[src/rtl/reorder_buffer_pkg.sv]
// Shared types for the reorder buffer: pointer/register widths and the ROB entry payload.
package reorder_buffer_pkg;

  localparam int unsigned ROB_ADDR_W    = 2;
  localparam int unsigned PHY_RF_ADDR_W = 6;
  localparam int unsigned PHY_RF_DATA_W = 32;

  typedef logic [ROB_ADDR_W-1:0]    rob_addr_t;
  typedef logic [PHY_RF_ADDR_W-1:0] phy_rf_addr_t;
  typedef logic [PHY_RF_DATA_W-1:0] phy_rf_data_t;

  typedef struct packed {
    logic         valid;
    logic         done;
    phy_rf_addr_t dest;
    phy_rf_data_t value;
  } rob_entry_t;

endpackage

[src/rtl/reorder_buffer.sv]
// In-order commit reorder buffer: tail allocation, out-of-order completion, one commit per cycle.
// Optional macro ROB_COMMIT_BYPASS_EN lets a completion to the head commit at the same edge.
module reorder_buffer
  import reorder_buffer_pkg::*;
#(
  parameter int unsigned ROB_DEPTH = 4
) (
  input  logic         clk,
  input  logic         rst,
  input  logic         rob_incr_tail_ptr,
  input  phy_rf_addr_t rob_alloc_dest,
  input  logic         res_st_retire_en,
  input  rob_addr_t    res_st_retire_rob_addr,
  input  phy_rf_data_t res_st_retire_value,
  input  logic         flush,
  output rob_addr_t    rob_tail_ptr,
  output logic         rob_full,
  output logic         rob_empty,
  output logic         phy_rf_wr_en,
  output phy_rf_addr_t phy_rf_wr_addr,
  output phy_rf_data_t phy_rf_wr_data,
  output logic         busy_table_wr_en,
  output phy_rf_addr_t busy_table_wr_addr,
  output logic         busy_table_wr_data
);

  localparam int unsigned CNT_W = ROB_ADDR_W + 1;

  rob_entry_t       rob_q [ROB_DEPTH];
  rob_entry_t       rob_d [ROB_DEPTH];
  rob_addr_t        head_q, head_d;
  rob_addr_t        tail_q, tail_d;
  logic [CNT_W-1:0] count_q, count_d;

  logic             wr_en_q, wr_en_d;
  phy_rf_addr_t     wr_addr_q, wr_addr_d;
  phy_rf_data_t     wr_data_q, wr_data_d;

  rob_entry_t       head_entry;
  logic             do_commit;
  logic             do_alloc;
  phy_rf_data_t     commit_data;

  assign rob_full  = (count_q == CNT_W'(ROB_DEPTH));
  assign rob_empty = (count_q == '0);
  assign rob_tail_ptr = tail_q;

  assign phy_rf_wr_en       = wr_en_q;
  assign phy_rf_wr_addr     = wr_addr_q;
  assign phy_rf_wr_data     = wr_data_q;
  assign busy_table_wr_en   = wr_en_q;
  assign busy_table_wr_addr = wr_addr_q;
  assign busy_table_wr_data = 1'b0;

  // Next-state: completion, in-order commit, allocation, then flush overrides everything.
  always_comb begin
    rob_d       = rob_q;
    head_d      = head_q;
    tail_d      = tail_q;
    count_d     = count_q;
    wr_en_d     = 1'b0;
    wr_addr_d   = '0;
    wr_data_d   = '0;
    head_entry  = rob_q[head_q];
    do_commit   = head_entry.valid && head_entry.done;
    commit_data = head_entry.value;
    do_alloc    = rob_incr_tail_ptr && !rob_full;

`ifdef ROB_COMMIT_BYPASS_EN
    if (!do_commit && res_st_retire_en && head_entry.valid &&
        (res_st_retire_rob_addr == head_q)) begin
      do_commit   = 1'b1;
      commit_data = res_st_retire_value;
    end
`endif

    if (res_st_retire_en && rob_q[res_st_retire_rob_addr].valid) begin
      rob_d[res_st_retire_rob_addr].done  = 1'b1;
      rob_d[res_st_retire_rob_addr].value = res_st_retire_value;
    end

    if (do_commit) begin
      rob_d[head_q].valid = 1'b0;
      rob_d[head_q].done  = 1'b0;
      head_d              = head_q + rob_addr_t'(1);
      wr_en_d             = 1'b1;
      wr_addr_d           = head_entry.dest;
      wr_data_d           = commit_data;
    end

    // Full blocks allocation even when the head frees up at this edge.
    if (do_alloc) begin
      rob_d[tail_q].valid = 1'b1;
      rob_d[tail_q].done  = 1'b0;
      rob_d[tail_q].dest  = rob_alloc_dest;
      rob_d[tail_q].value = '0;
      tail_d              = tail_q + rob_addr_t'(1);
    end

    count_d = count_q + CNT_W'(do_alloc) - CNT_W'(do_commit);

    if (flush) begin
      for (int i = 0; i < ROB_DEPTH; i++) begin
        rob_d[i].valid = 1'b0;
        rob_d[i].done  = 1'b0;
      end
      head_d    = '0;
      tail_d    = '0;
      count_d   = '0;
      wr_en_d   = 1'b0;
      wr_addr_d = '0;
      wr_data_d = '0;
    end
  end

  always_ff @(posedge clk or posedge rst) begin
    if (rst) begin
      for (int i = 0; i < ROB_DEPTH; i++) begin
        rob_q[i] <= '0;
      end
      head_q    <= '0;
      tail_q    <= '0;
      count_q   <= '0;
      wr_en_q   <= 1'b0;
      wr_addr_q <= '0;
      wr_data_q <= '0;
    end else begin
      for (int i = 0; i < ROB_DEPTH; i++) begin
        rob_q[i] <= rob_d[i];
      end
      head_q    <= head_d;
      tail_q    <= tail_d;
      count_q   <= count_d;
      wr_en_q   <= wr_en_d;
      wr_addr_q <= wr_addr_d;
      wr_data_q <= wr_data_d;
    end
  end

endmodule

[config.mk]
export PLATFORM = ihp-sg13g2
export DESIGN_NAME = reorder_buffer
export DESIGN_NICKNAME = d
export VERILOG_FILES = /design/src/rtl/reorder_buffer_pkg.sv /design/src/rtl/reorder_buffer.sv
export SDC_FILE = /design/constraint.sdc
export NUM_CORES = 1
export LEC_CHECK = 0
export BUFFER_PORTS_ARGS = -buffer_cell sg13g2_buf_2
export CORE_UTILIZATION = 50
export CTS_BUF_LIST = sg13g2_buf_4 sg13g2_buf_8
export DETAILED_ROUTE_END_ITERATION = 7
export PLACE_DENSITY = 0.72
export RECOVER_POWER = 25
export SKIP_CTS_REPAIR_TIMING = 1
export SYNTH_ARGS = -nofsm -noshare
export SYNTH_HDL_FRONTEND = slang
export SYNTH_SLANG_ARGS = --single-unit
[constraint.sdc]
create_clock -name clk -period 6.1 [get_ports clk]
set_input_delay 1.83 -clock clk [delete_from_list [all_inputs] [get_ports clk]]
set_output_delay 1.83 -clock clk [all_outputs]
set_load 0.1 [all_outputs]
* Word level (Yosys, flattened, before mapping) *
Index checks and enable logic that the tools add are counted.

storage, ports and cells
  input port bits = 45
  latch bits = 0
  output and inout bits = 51
  memories kept = 0
  bits in registers = 206
  memory bits (writable) = 0
  word-level logic and storage cells = 94
  bits in read-only memories = 0

cells by class
  $add $sub $neg = 4
  reduce and logical (&&, ||, !) cells = 10
  eq/ne operators = 1
  bitwise logic cells = 3
  div/mod/pow operators = 0
  shift-type cells = 0
  multiply operators = 0
  $lt $le $gt $ge = 6
  multiplexer cells = 48

operator list
  cell                                                       number
  bitwise mux 160 bit                                        8
  demux 40 bit (select 2 bit)                                8
  2-to-1 mux 160 bit                                         3
  2-to-1 mux 40 bit                                          6
  binary-select mux 40 bit (select 2 bit)                    2
  2-to-1 mux 32 bit                                          4
  2-to-1 mux 39 bit                                          3
  2-to-1 mux 38 bit                                          1
  2-to-1 mux 2 bit                                           8
  2-to-1 mux 6 bit                                           2
  greater-or-equal comparator 3 bit (second input constant)  3
  < comparator 3 x 1 -> 1 bit (second input constant)        3
  inverter 2 -> 3 bit                                        3
  logical AND 1 bit                                          6
  adder 2 x 1 -> 2 bit (second input constant)               2
  nonzero test 2 bit                                         2
  adder 3 x 1 -> 3 bit                                       1
  equality test 3 bit (second input constant)                1
  zero test 3 bit                                            1
  2-to-1 mux 3 bit                                           1
  subtractor 3 x 1 -> 3 bit                                  1
  2-to-1 mux 1 bit                                           2
  zero test 1 bit                                            1

* Longest topological paths before layout *
Gate-level depths: netlist of run 1.

  depth after elaboration = 17
  depth in mapped cells = 8

* Least setup slack after synthesis of run 1 *
OpenSTA, ideal clock, no wires.

  path type = flip-flop to output port
  from = register count_q[0]
  to = output rob_empty
  cell stages (with the launch flop) = 3
  arrival time = 1170 ps
  path buffers = 1
  required time = 4270 ps
  slack = 3100 ps
  cells stage by stage = dfrbpq_1 -> buf_8 -> nor3_1

between the ends
  word-level cells in the longest chain between the ends = 1

ends and longest elaborated chain
  what                    RTL line               source
  start, declared         reorder_buffer.sv:33   logic [CNT_W-1:0] count_q, count_d;
  start signal, assigned  reorder_buffer.sv:133  count_q <= count_d;
  zero test 3 bit         reorder_buffer.sv:45   assign rob_empty = (count_q == '0);
  end, declared           reorder_buffer.sv:18   output logic rob_empty,

No other way between the ends.

==> metrics.csv, run 1 <==
metric,value,unit
post-synthesis cell area,16980,um2
Yosys warnings,1,
initial drt markers,314,
pwr dens,156.1,nW/um2
crit path launch,rob_incr_tail_ptr,
pin count of the biggest net entering global routing,9,
Rel. slew slack,0.7597,
synth unique cells,32,
multi-input logic area,6044,um2
slowest CP cell,nor3_1,
number of synthesized register bits,206,
max-fanout violation count,0,
grt ovf,0,
Crit path arrival time,3.34,ns
"Core Util, Final",0.5574,
synth top area cells,"dfrbpq_1, nand2_1, mux4_1, a21oi_1, mux2_1",
Final min period,3.194,ns
"Reg clk slew, reported paths",0.03,ns
clock root cell,buf_8,
initial antenna violation count,0,
wire per inst,31.59,um
setup TNS,0,ns
half-perimeter wire length after placement,24.16,mm
drt total wl,32.01,mm
Fin. Hold Viols,0,
CP peak stage delay,0.47,ns
share of cells above drive strength 1,0.1264,
drt drc,0,
RSZ-0062 raised after global routing,no,
core area,33360,um2
Place WS,2.759,ns
leading area contributor after synthesis,dfrbpq_1,
CP Capture Type,flip-flop,
gr usage total,0.08711,
Max Slew Vio Count,0,
Setup Crit Path Kind,input port to flip-flop,
ANT nets after route,0,
port bufs,94,
max-cap violations,0,
FILL cells,1765,
fin nets,1057,
worst reg2reg path startpoint,head_q[1],
number of global-route vias before repair,6876,
clock tree sinks,206,
sequential share of the synthesized area,0.5944,
register area,10090,um2
share of Yosys cell area claimed by the top area cell type,0.5944,
hold crit path type,flip-flop to flip-flop,
VDD IR-drop max,2.098,mV
initial core utilization,0.5090,
Tap Cells,0,
via count,6681,
outcome,"complete, no violations",
total CTS buffers,31,
"most common cell after layout, fill and taps aside",nand2_1,
design area,18590,um2
reg2reg path depth,6,
die area,48080,um2
CTS tree,built,
Critical Path Sink,rob_q[123],
Final Setup Violations,0,
first-pass GRT wire length,49.28,mm
Final Cycle Share,0.5237,
leakage,1016,nW
post-DR vias/cell,6.595,
highest clock rate,313.0,MHz
cell mode on critical path,buf_1,
Crit Reg-Reg Endpoint,phy_rf_wr_data[2],
setup ws final,2.906,ns
Ports,96,
row count,48,
diode count,0,
Die Span Y,219.3,um
clock skew,0.01224,ns
Setup crit start kind,input port,
WP data required,6.24,ns
Area after DPL,17840,um2
crit path cell chain,"buf_1, inv_1, a21o_1, nor3_1, buf_1, buf_1, buf_1, a21oi_1",
DRT Pass-1 Iters,4,
Synth Net Count,899,
Slew @ Worst Pin,0.6025,ns
most frequent cells in the layout,"nand2_1, dfrbpq_1, a21oi_1, buf_1, buf_2",
GP Congestion,0.4811,
"Clk Latency, worst-skew pair",0.27,ns
Gate Count Post-Synth,854,
Die Width,219.3,um
H-tree levels,2,
synth-to-layout area growth,9.511,%
clk buf depth,3,
worst reg-to-reg setup slack,3.92,ns
Mean Syn Cell Area,19.88,um2
largest fanout on the critical path,8,
-- Yosys cell counts --
cell type	number
buf_4	4
buf_1	47
and4_1	2
nand4_1	4
and3_1	3
dfrbpq_1	206
xnor2_1	3
nor3_2	1
nand2_1	266
or4_1	1
nor2b_2	1
a22oi_1	1
a21oi_2	1
nor4_1	2
mux2_1	25
inv_4	1
a21o_1	2
nand3_1	9
a21oi_1	135
nor2b_1	1
nand2b_1	2
and2_1	41
or2_1	1
o21ai_1	6
inv_1	4
tielo	1
nor2_1	11
mux4_1	39
buf_2	16
buf_8	10
nor2_2	3
nor3_1	5
-- state kept, by name (all words and copies together) (netlist names) --
signal and flops:
rob_tail_ptr 2, busy_table_wr_addr 6, phy_rf_wr_data 32, rob_q 160, busy_table_wr_en 1, count_q 3
head_q 2
-- worst max-delay path: cells and delay by family --
kind	cells	cell delay, ns
buffers and inverters	5	0.83
AND/OR/NAND/NOR	1	0.47
AO/OA/AOI/OAI	2	0.20
-- cell type report --
cell class              count  area share
flip-flops and latches    206      0.5427
multi-input cells         565      0.3250
repair buffers            202     0.08782
clock buffers              33     0.04186
inverters                   5    0.001756
clock inverters             1   0.0003903
tie cells                   1   0.0003903
-- metal layers --
| metal | vias up | routed length, um | GRT usage |
|---|---|---|---|
| Metal3 | 117 | 14500 | 0.1430 |
| Metal1 | 3391 | - | - |
| Metal2 | 3167 | 16930 | 0.2117 |
| Metal4 | 6 | 558 | 0.0005491 |
| Metal5 | - | 16 | 0 |
-- report_power, final --
part           switching (W)  internal (W)  total, W
Clock               0.000324      0.000399  0.000723
Sequential         0.0000401       0.00198   0.00202
Combinational      0.0000877     0.0000761  0.000164
Total               0.000451       0.00245   0.00290
-- per-stage QoR --
stage	hold slack (ns)	total power, W	instances
floorplan	0.2726	0.002158	854
global placement	0.2850	0.002194	979
detailed placement	0.2897	0.002200	979
CTS	0.2984	0.002906	1013
global route	0.3112	0.002971	1013
finish	0.2947	0.002903	1013
-- worst min-delay path by stage --
stage,startpoint,to,cells past startpoint
after floorplan,rob_q[102],rob_q[102],2
after global placement,rob_q[98],rob_q[98],2
after detailed placement,rob_q[57],rob_q[57],2
after CTS,rob_q[57],rob_q[57],2
after global routing,rob_q[59],rob_q[59],2
final,rob_q[57],rob_q[57],2
-- cell families after synthesis --
kind of cell / count (synthesis) / synth area share
xor gates and xnor gates: 3 / 0.002565
DFF: 206 / 0.5944
buffers and inverters: 82 / 0.04787
and+or+nand+nor: 353 / 0.1622
AOI/OAI and AO/OA: 145 / 0.07833
other: 1 / 0.0004274
muxes: 64 / 0.1142
(Power assumes the default switching activity.)
==> inputs of run 2 (changes only) <==
- PLACE_DENSITY: 0.72 -> 0.74
- clock period: 6.1 -> 2.71 ns (I/O delays scaled with it)
==> metrics.csv, run 2 (synthesized netlist as in run 1, its figures left out) <==
metric,value,unit
"Reg clk slew, reported paths",0.03,ns
Fin. Hold Viols,0,
clk buf depth,3,
fin nets,1068,
reg2reg path depth,6,
max reg flops,160,
clock root cell,buf_8,
most frequent cells in the layout,"nand2_1, dfrbpq_1, a21oi_1, buf_1, buf_2",
synth-to-layout area growth,10.14,%
port bufs,94,
Crit path arrival time,1.97,ns
ANT nets after route,0,
highest clock rate,545.0,MHz
largest fanout on the critical path,8,
Setup Crit Path Kind,input port to flip-flop,
WP data required,2.85,ns
initial core utilization,0.5090,
multi-input logic area,6062,um2
VDD IR-drop max,4.949,mV
via count,6693,
worst hold path depth,2,
Ports,96,
Final min period,1.835,ns
Worst Hold Path EP,rob_q[27],
Rel. slew slack,0.7604,
CTS tree,built,
half-perimeter wire length after placement,23.52,mm
total CTS buffers,31,
share of cells above drive strength 1,0.1338,
gr usage total,0.08534,
Final Setup Violations,0,
Die Span Y,219.3,um
GP Congestion,0.4799,
worst reg-to-reg setup slack,0.95,ns
max-cap violations,0,
Crit Reg-Reg Endpoint,phy_rf_wr_data[5],
Setup crit start kind,input port,
pwr dens,349.2,nW/um2
number of global-route vias before repair,6886,
leakage,1017,nW
wire per inst,30.46,um
initial antenna violation count,0,
row count,48,
initial drt markers,325,
Slew @ Worst Pin,0.6009,ns
hold_ws,0.2979,ns
clock skew,0.004162,ns
drt drc,0,
Biggest register,rob_q,
post-DR vias/cell,6.536,
"Clk Latency, worst-skew pair",0.27,ns
Final Cycle Share,0.6771,
DR WL Metal4,867,um
first-pass GRT wire length,48.55,mm
Die Width,219.3,um
RSZ-0062 raised after global routing,no,
pin count of the biggest net entering global routing,9,
hold path start,rob_q[27],
clock tree sinks,206,
Max Slew Vio Count,0,
DRT Pass-1 Iters,5,
"most common cell after layout, fill and taps aside",nand2_1,
Metal3 WL post-DR,13.75,mm
FILL cells,1739,
setup TNS,0,ns
die area,48080,um2
grt ovf,0,
H-tree levels,2,
max-fanout violation count,0,
worst reg2reg path startpoint,head_q[0],
WL Metal2,16.58,mm
CP Capture Type,flip-flop,
hold crit path type,flip-flop to flip-flop,
core area,33360,um2
diode count,0,
drt total wl,31.19,mm
Tap Cells,0,
outcome,"complete, no violations",
register area,10090,um2
[run 2: routing by layer]
| layer | share of wire | up-vias | global-route usage |
|---|---|---|---|
| Metal2 | 0.53 | 3129 | 0.2130 |
| Metal1 | - | 3419 | - |
| Metal5 | 0 | - | 0 |
| Metal4 | 0.028 | 0 | 0 |
| Metal3 | 0.44 | 145 | 0.1362 |
[run 2: power by group]
| part | switching, W | internal [W] | total (W) |
|---|---|---|---|
| clock network | 0.000717 | 0.000898 | 0.00162 |
| logic | 0.000199 | 0.000175 | 0.000374 |
| registers | 0.0000913 | 0.00445 | 0.00454 |
[run 2: critical path, stage by stage]
cell,delay (ns)
buf_1,0.07
inv_1,0.05
a21oi_1,0.16
nand2_1,0.14
nor2_2,0.20
buf_1,0.25
buf_1,0.23
a21oi_1,0.07
[run 2: how the worst max path moves through the flow]
stage | startpoint | endpoint | cells past startpoint
6_report | rob_incr_tail_ptr | rob_q[88] | 8
4_1_cts | count_q[1] | rob_full | 3
2_1_floorplan | count_q[0] | rob_empty | 2
5_1_grt | rob_incr_tail_ptr | rob_q[88] | 8
3_5_place_dp | rob_incr_tail_ptr | rob_q[62] | 8
3_3_place_gp | rob_incr_tail_ptr | rob_q[63] | 8
[run 2: metrics by stage]
stage	instances	setup WS (ns)	utilization	power (W)	cell area, um2
finish	1024	0.8751	0.5607	0.006530	18700
global route	1024	0.7821	0.5607	0.006700	18700
CTS	1024	0.9485	0.5613	0.006549	18720
detailed placement	990	0.6736	0.5378	0.004958	17940
global placement	990	0.7276	0.5378	0.004943	17940
floorplan	854	0.7271	-	0.004822	16980
[run 2: layout make-up]
| type | instances | area share |
|---|---|---|
| Multi-Input combinational cell | 565 | 0.3241 |
| Inverter | 5 | 0.001746 |
| Sequential cell | 206 | 0.5396 |
| Clock inverter | 1 | 0.0003881 |
| Tie cell | 1 | 0.0003881 |
| Clock buffer | 33 | 0.04162 |
| Timing Repair Buffer | 213 | 0.09207 |
==> inputs of run 3 (changes only) <==
- ABC_AREA: unset -> 1
- PLACE_DENSITY: 0.74 -> 0.72
- clock period: 2.71 -> 1.8 ns (I/O delays scaled with it)
==> metrics.csv, run 3 <==
metric,value,unit
outcome,"complete, no violations",
setup TNS,0,ns
pin count of the biggest net entering global routing,9,
share of Yosys cell area claimed by the top area cell type,0.6138,
Gate Count Post-Synth,942,
Metal4 usage,0.0005599,
"Reg clk slew, reported paths",0.03,ns
total CTS buffers,31,
Crit path arrival time,1.65,ns
leakage,951.4,nW
share of cells above drive strength 1,0.1548,
Yosys warnings,1,
first-pass GRT wire length,50.40,mm
largest fanout on the critical path,7,
ANT nets after route,0,
Metal3 Usage GRT,0.1423,
Slew @ Worst Pin,0.2794,ns
max reg flops,160,
Die Span Y,216.4,um
synth-to-layout area growth,12.67,%
DRT Pass-1 Iters,4,
highest clock rate,657.7,MHz
Fin. Hold Viols,0,
design area,18530,um2
max-cap violations,0,
leading area contributor after synthesis,dfrbpq_1,
wire per inst,27.81,um
max-fanout violation count,0,
Final min period,1.520,ns
post-synthesis cell area,16440,um2
WP data required,1.93,ns
synth unique cells,27,
fin nets,1194,
"Clk Latency, worst-skew pair",0.27,ns
Setup crit start kind,flip-flop,
via count,7286,
VDD IR-drop max,11.92,mV
Synth top cells by count,"dfrbpq_1, a21oi_1, inv_1",
row count,47,
"Cell Count, Final, Fillers Out",1150,
number of synthesized register bits,206,
grt ovf,0,
placed instance count,1116,
most frequent cells in the layout,"dfrbpq_1, a21oi_1, inv_1, o21ai_1, buf_1",
Die Width,216.4,um
initial drt markers,356,
clock tree sinks,206,
diode count,0,
Tap Cells,0,
CTS tree,built,
FILL cells,1739,
initial antenna violation count,0,
Biggest register,rob_q,
GP Congestion,0.5176,
initial core utilization,0.5115,
clock root cell,buf_8,
Max Slew Vio Count,0,
RSZ-0062 raised after global routing,no,
"Top FF cell, synth",dfrbpq_1,
sequential share of the synthesized area,0.6138,
GR Util Metal2,0.2228,
pwr dens,624.4,nW/um2
hold crit path type,flip-flop to flip-flop,
Ports,96,
GR peak layer,Metal2,
H-tree levels,2,
synth top area cells,"dfrbpq_1, a21oi_1, o21ai_1, a22oi_1, inv_1",
Final Setup Violations,0,
drt total wl,31.98,mm
Final Cycle Share,0.8447,
Setup Crit Path Kind,flip-flop to flip-flop,
half-perimeter wire length after placement,24.34,mm
post-DR vias/cell,6.336,
core area,32150,um2
clock skew,0.006267,ns
gr usage total,0.08927,
drt drc,0,
die area,46810,um2
Synth Net Count,987,
Area after DPL,17780,um2
Mean Syn Cell Area,17.46,um2
port bufs,94,
"most common cell after layout, fill and taps aside",dfrbpq_1,
Rel. slew slack,0.8886,
top-count cell post-synth,dfrbpq_1,
number of global-route vias before repair,7421,
clk buf depth,3,
CP Capture Type,flip-flop,
run 3: changes by cell type after synthesis, sizes merged, moves of 3 or more:
cell	delta
nand2	-241
inv	+155
o21ai	+133
a22oi	+77
a21oi	+59
and2	-41
mux4	-39
mux2	-25
nor2	+23
nor2b	+7
nand3	-6
buf	-4
nand4	-3
nor3	+3
run 3: cells by family after synthesis:
group,count (synthesis),share of synthesized area
AND/OR/NAND/NOR,88,0.04878
flip-flops,206,0.6138
AO/OA/AOI/OAI,412,0.2364
XOR/XNOR,2,0.001766
other,1,0.0004414
buffers and inverters,233,0.09877
run 3: path summary, 6_finish.rpt:
kind                            start            endpoint  slack [ns]  cells past startpoint
min                        rob_q[150]          rob_q[150]        0.29                      2
min in group asynchronous         rst           rob_q[80]        0.87                      3
max                         head_q[1]   phy_rf_wr_data[6]        0.28                     11
max reg2reg                 head_q[1]   phy_rf_wr_data[6]        0.28                     11
min reg2reg                rob_q[150]          rob_q[150]        0.29                      2
max in group asynchronous         rst  phy_rf_wr_data[31]        0.39                      5
run 3: cell type report:
cell class                      instances  area, um2  share of cell area
Clock buffer                           33      778.4             0.04201
Clock inverter                          1      7.258           0.0003917
Inverter                              160      898.1             0.04848
Multi-Input combinational cell        502       4717              0.2546
Sequential cell                       206      10090              0.5447
Tie cell                                1      7.258           0.0003917
Timing Repair Buffer                  247       2027              0.1094
run 3: routing by layer:
metal	part of all wire	wire length, um
Metal2	0.54	17180
Metal3	0.44	14080
Metal4	0.023	726
Metal5	0	0
run 3: worst max-delay path, stage by stage (launching register included):
cell and delay (ns):
dfrbpq_1 0.23, inv_4 0.05, nand2_2 0.07, nor2_1 0.10
nor2_1 0.06, nand2_2 0.05, nand2_2 0.10, nor2_2 0.12
inv_1 0.14, buf_1 0.19, buf_1 0.16, a21oi_1 0.11
run 3: report_power, final:
group	switching, W	internal [W]	total (W)
combinational	0.000622	0.000426	0.00105
clock	0.00109	0.00135	0.00244
sequential	0.000378	0.00770	0.00808
total	0.00209	0.00948	0.0116
run 3: metrics by stage:
step | utilization | total power (W) | setup slack (ns) | hold slack, ns
5_1_grt | 0.5763 | 0.01198 | 0.1424 | 0.2988
3_5_place_dp | 0.5530 | 0.009182 | 0.08270 | 0.2789
6_report | 0.5763 | 0.01157 | 0.2796 | 0.2863
2_1_floorplan | - | 0.008783 | 0.1117 | 0.2623
4_1_cts | 0.5775 | 0.01159 | 0.2732 | 0.2883
3_3_place_gp | 0.5530 | 0.009095 | 0.1439 | 0.2744
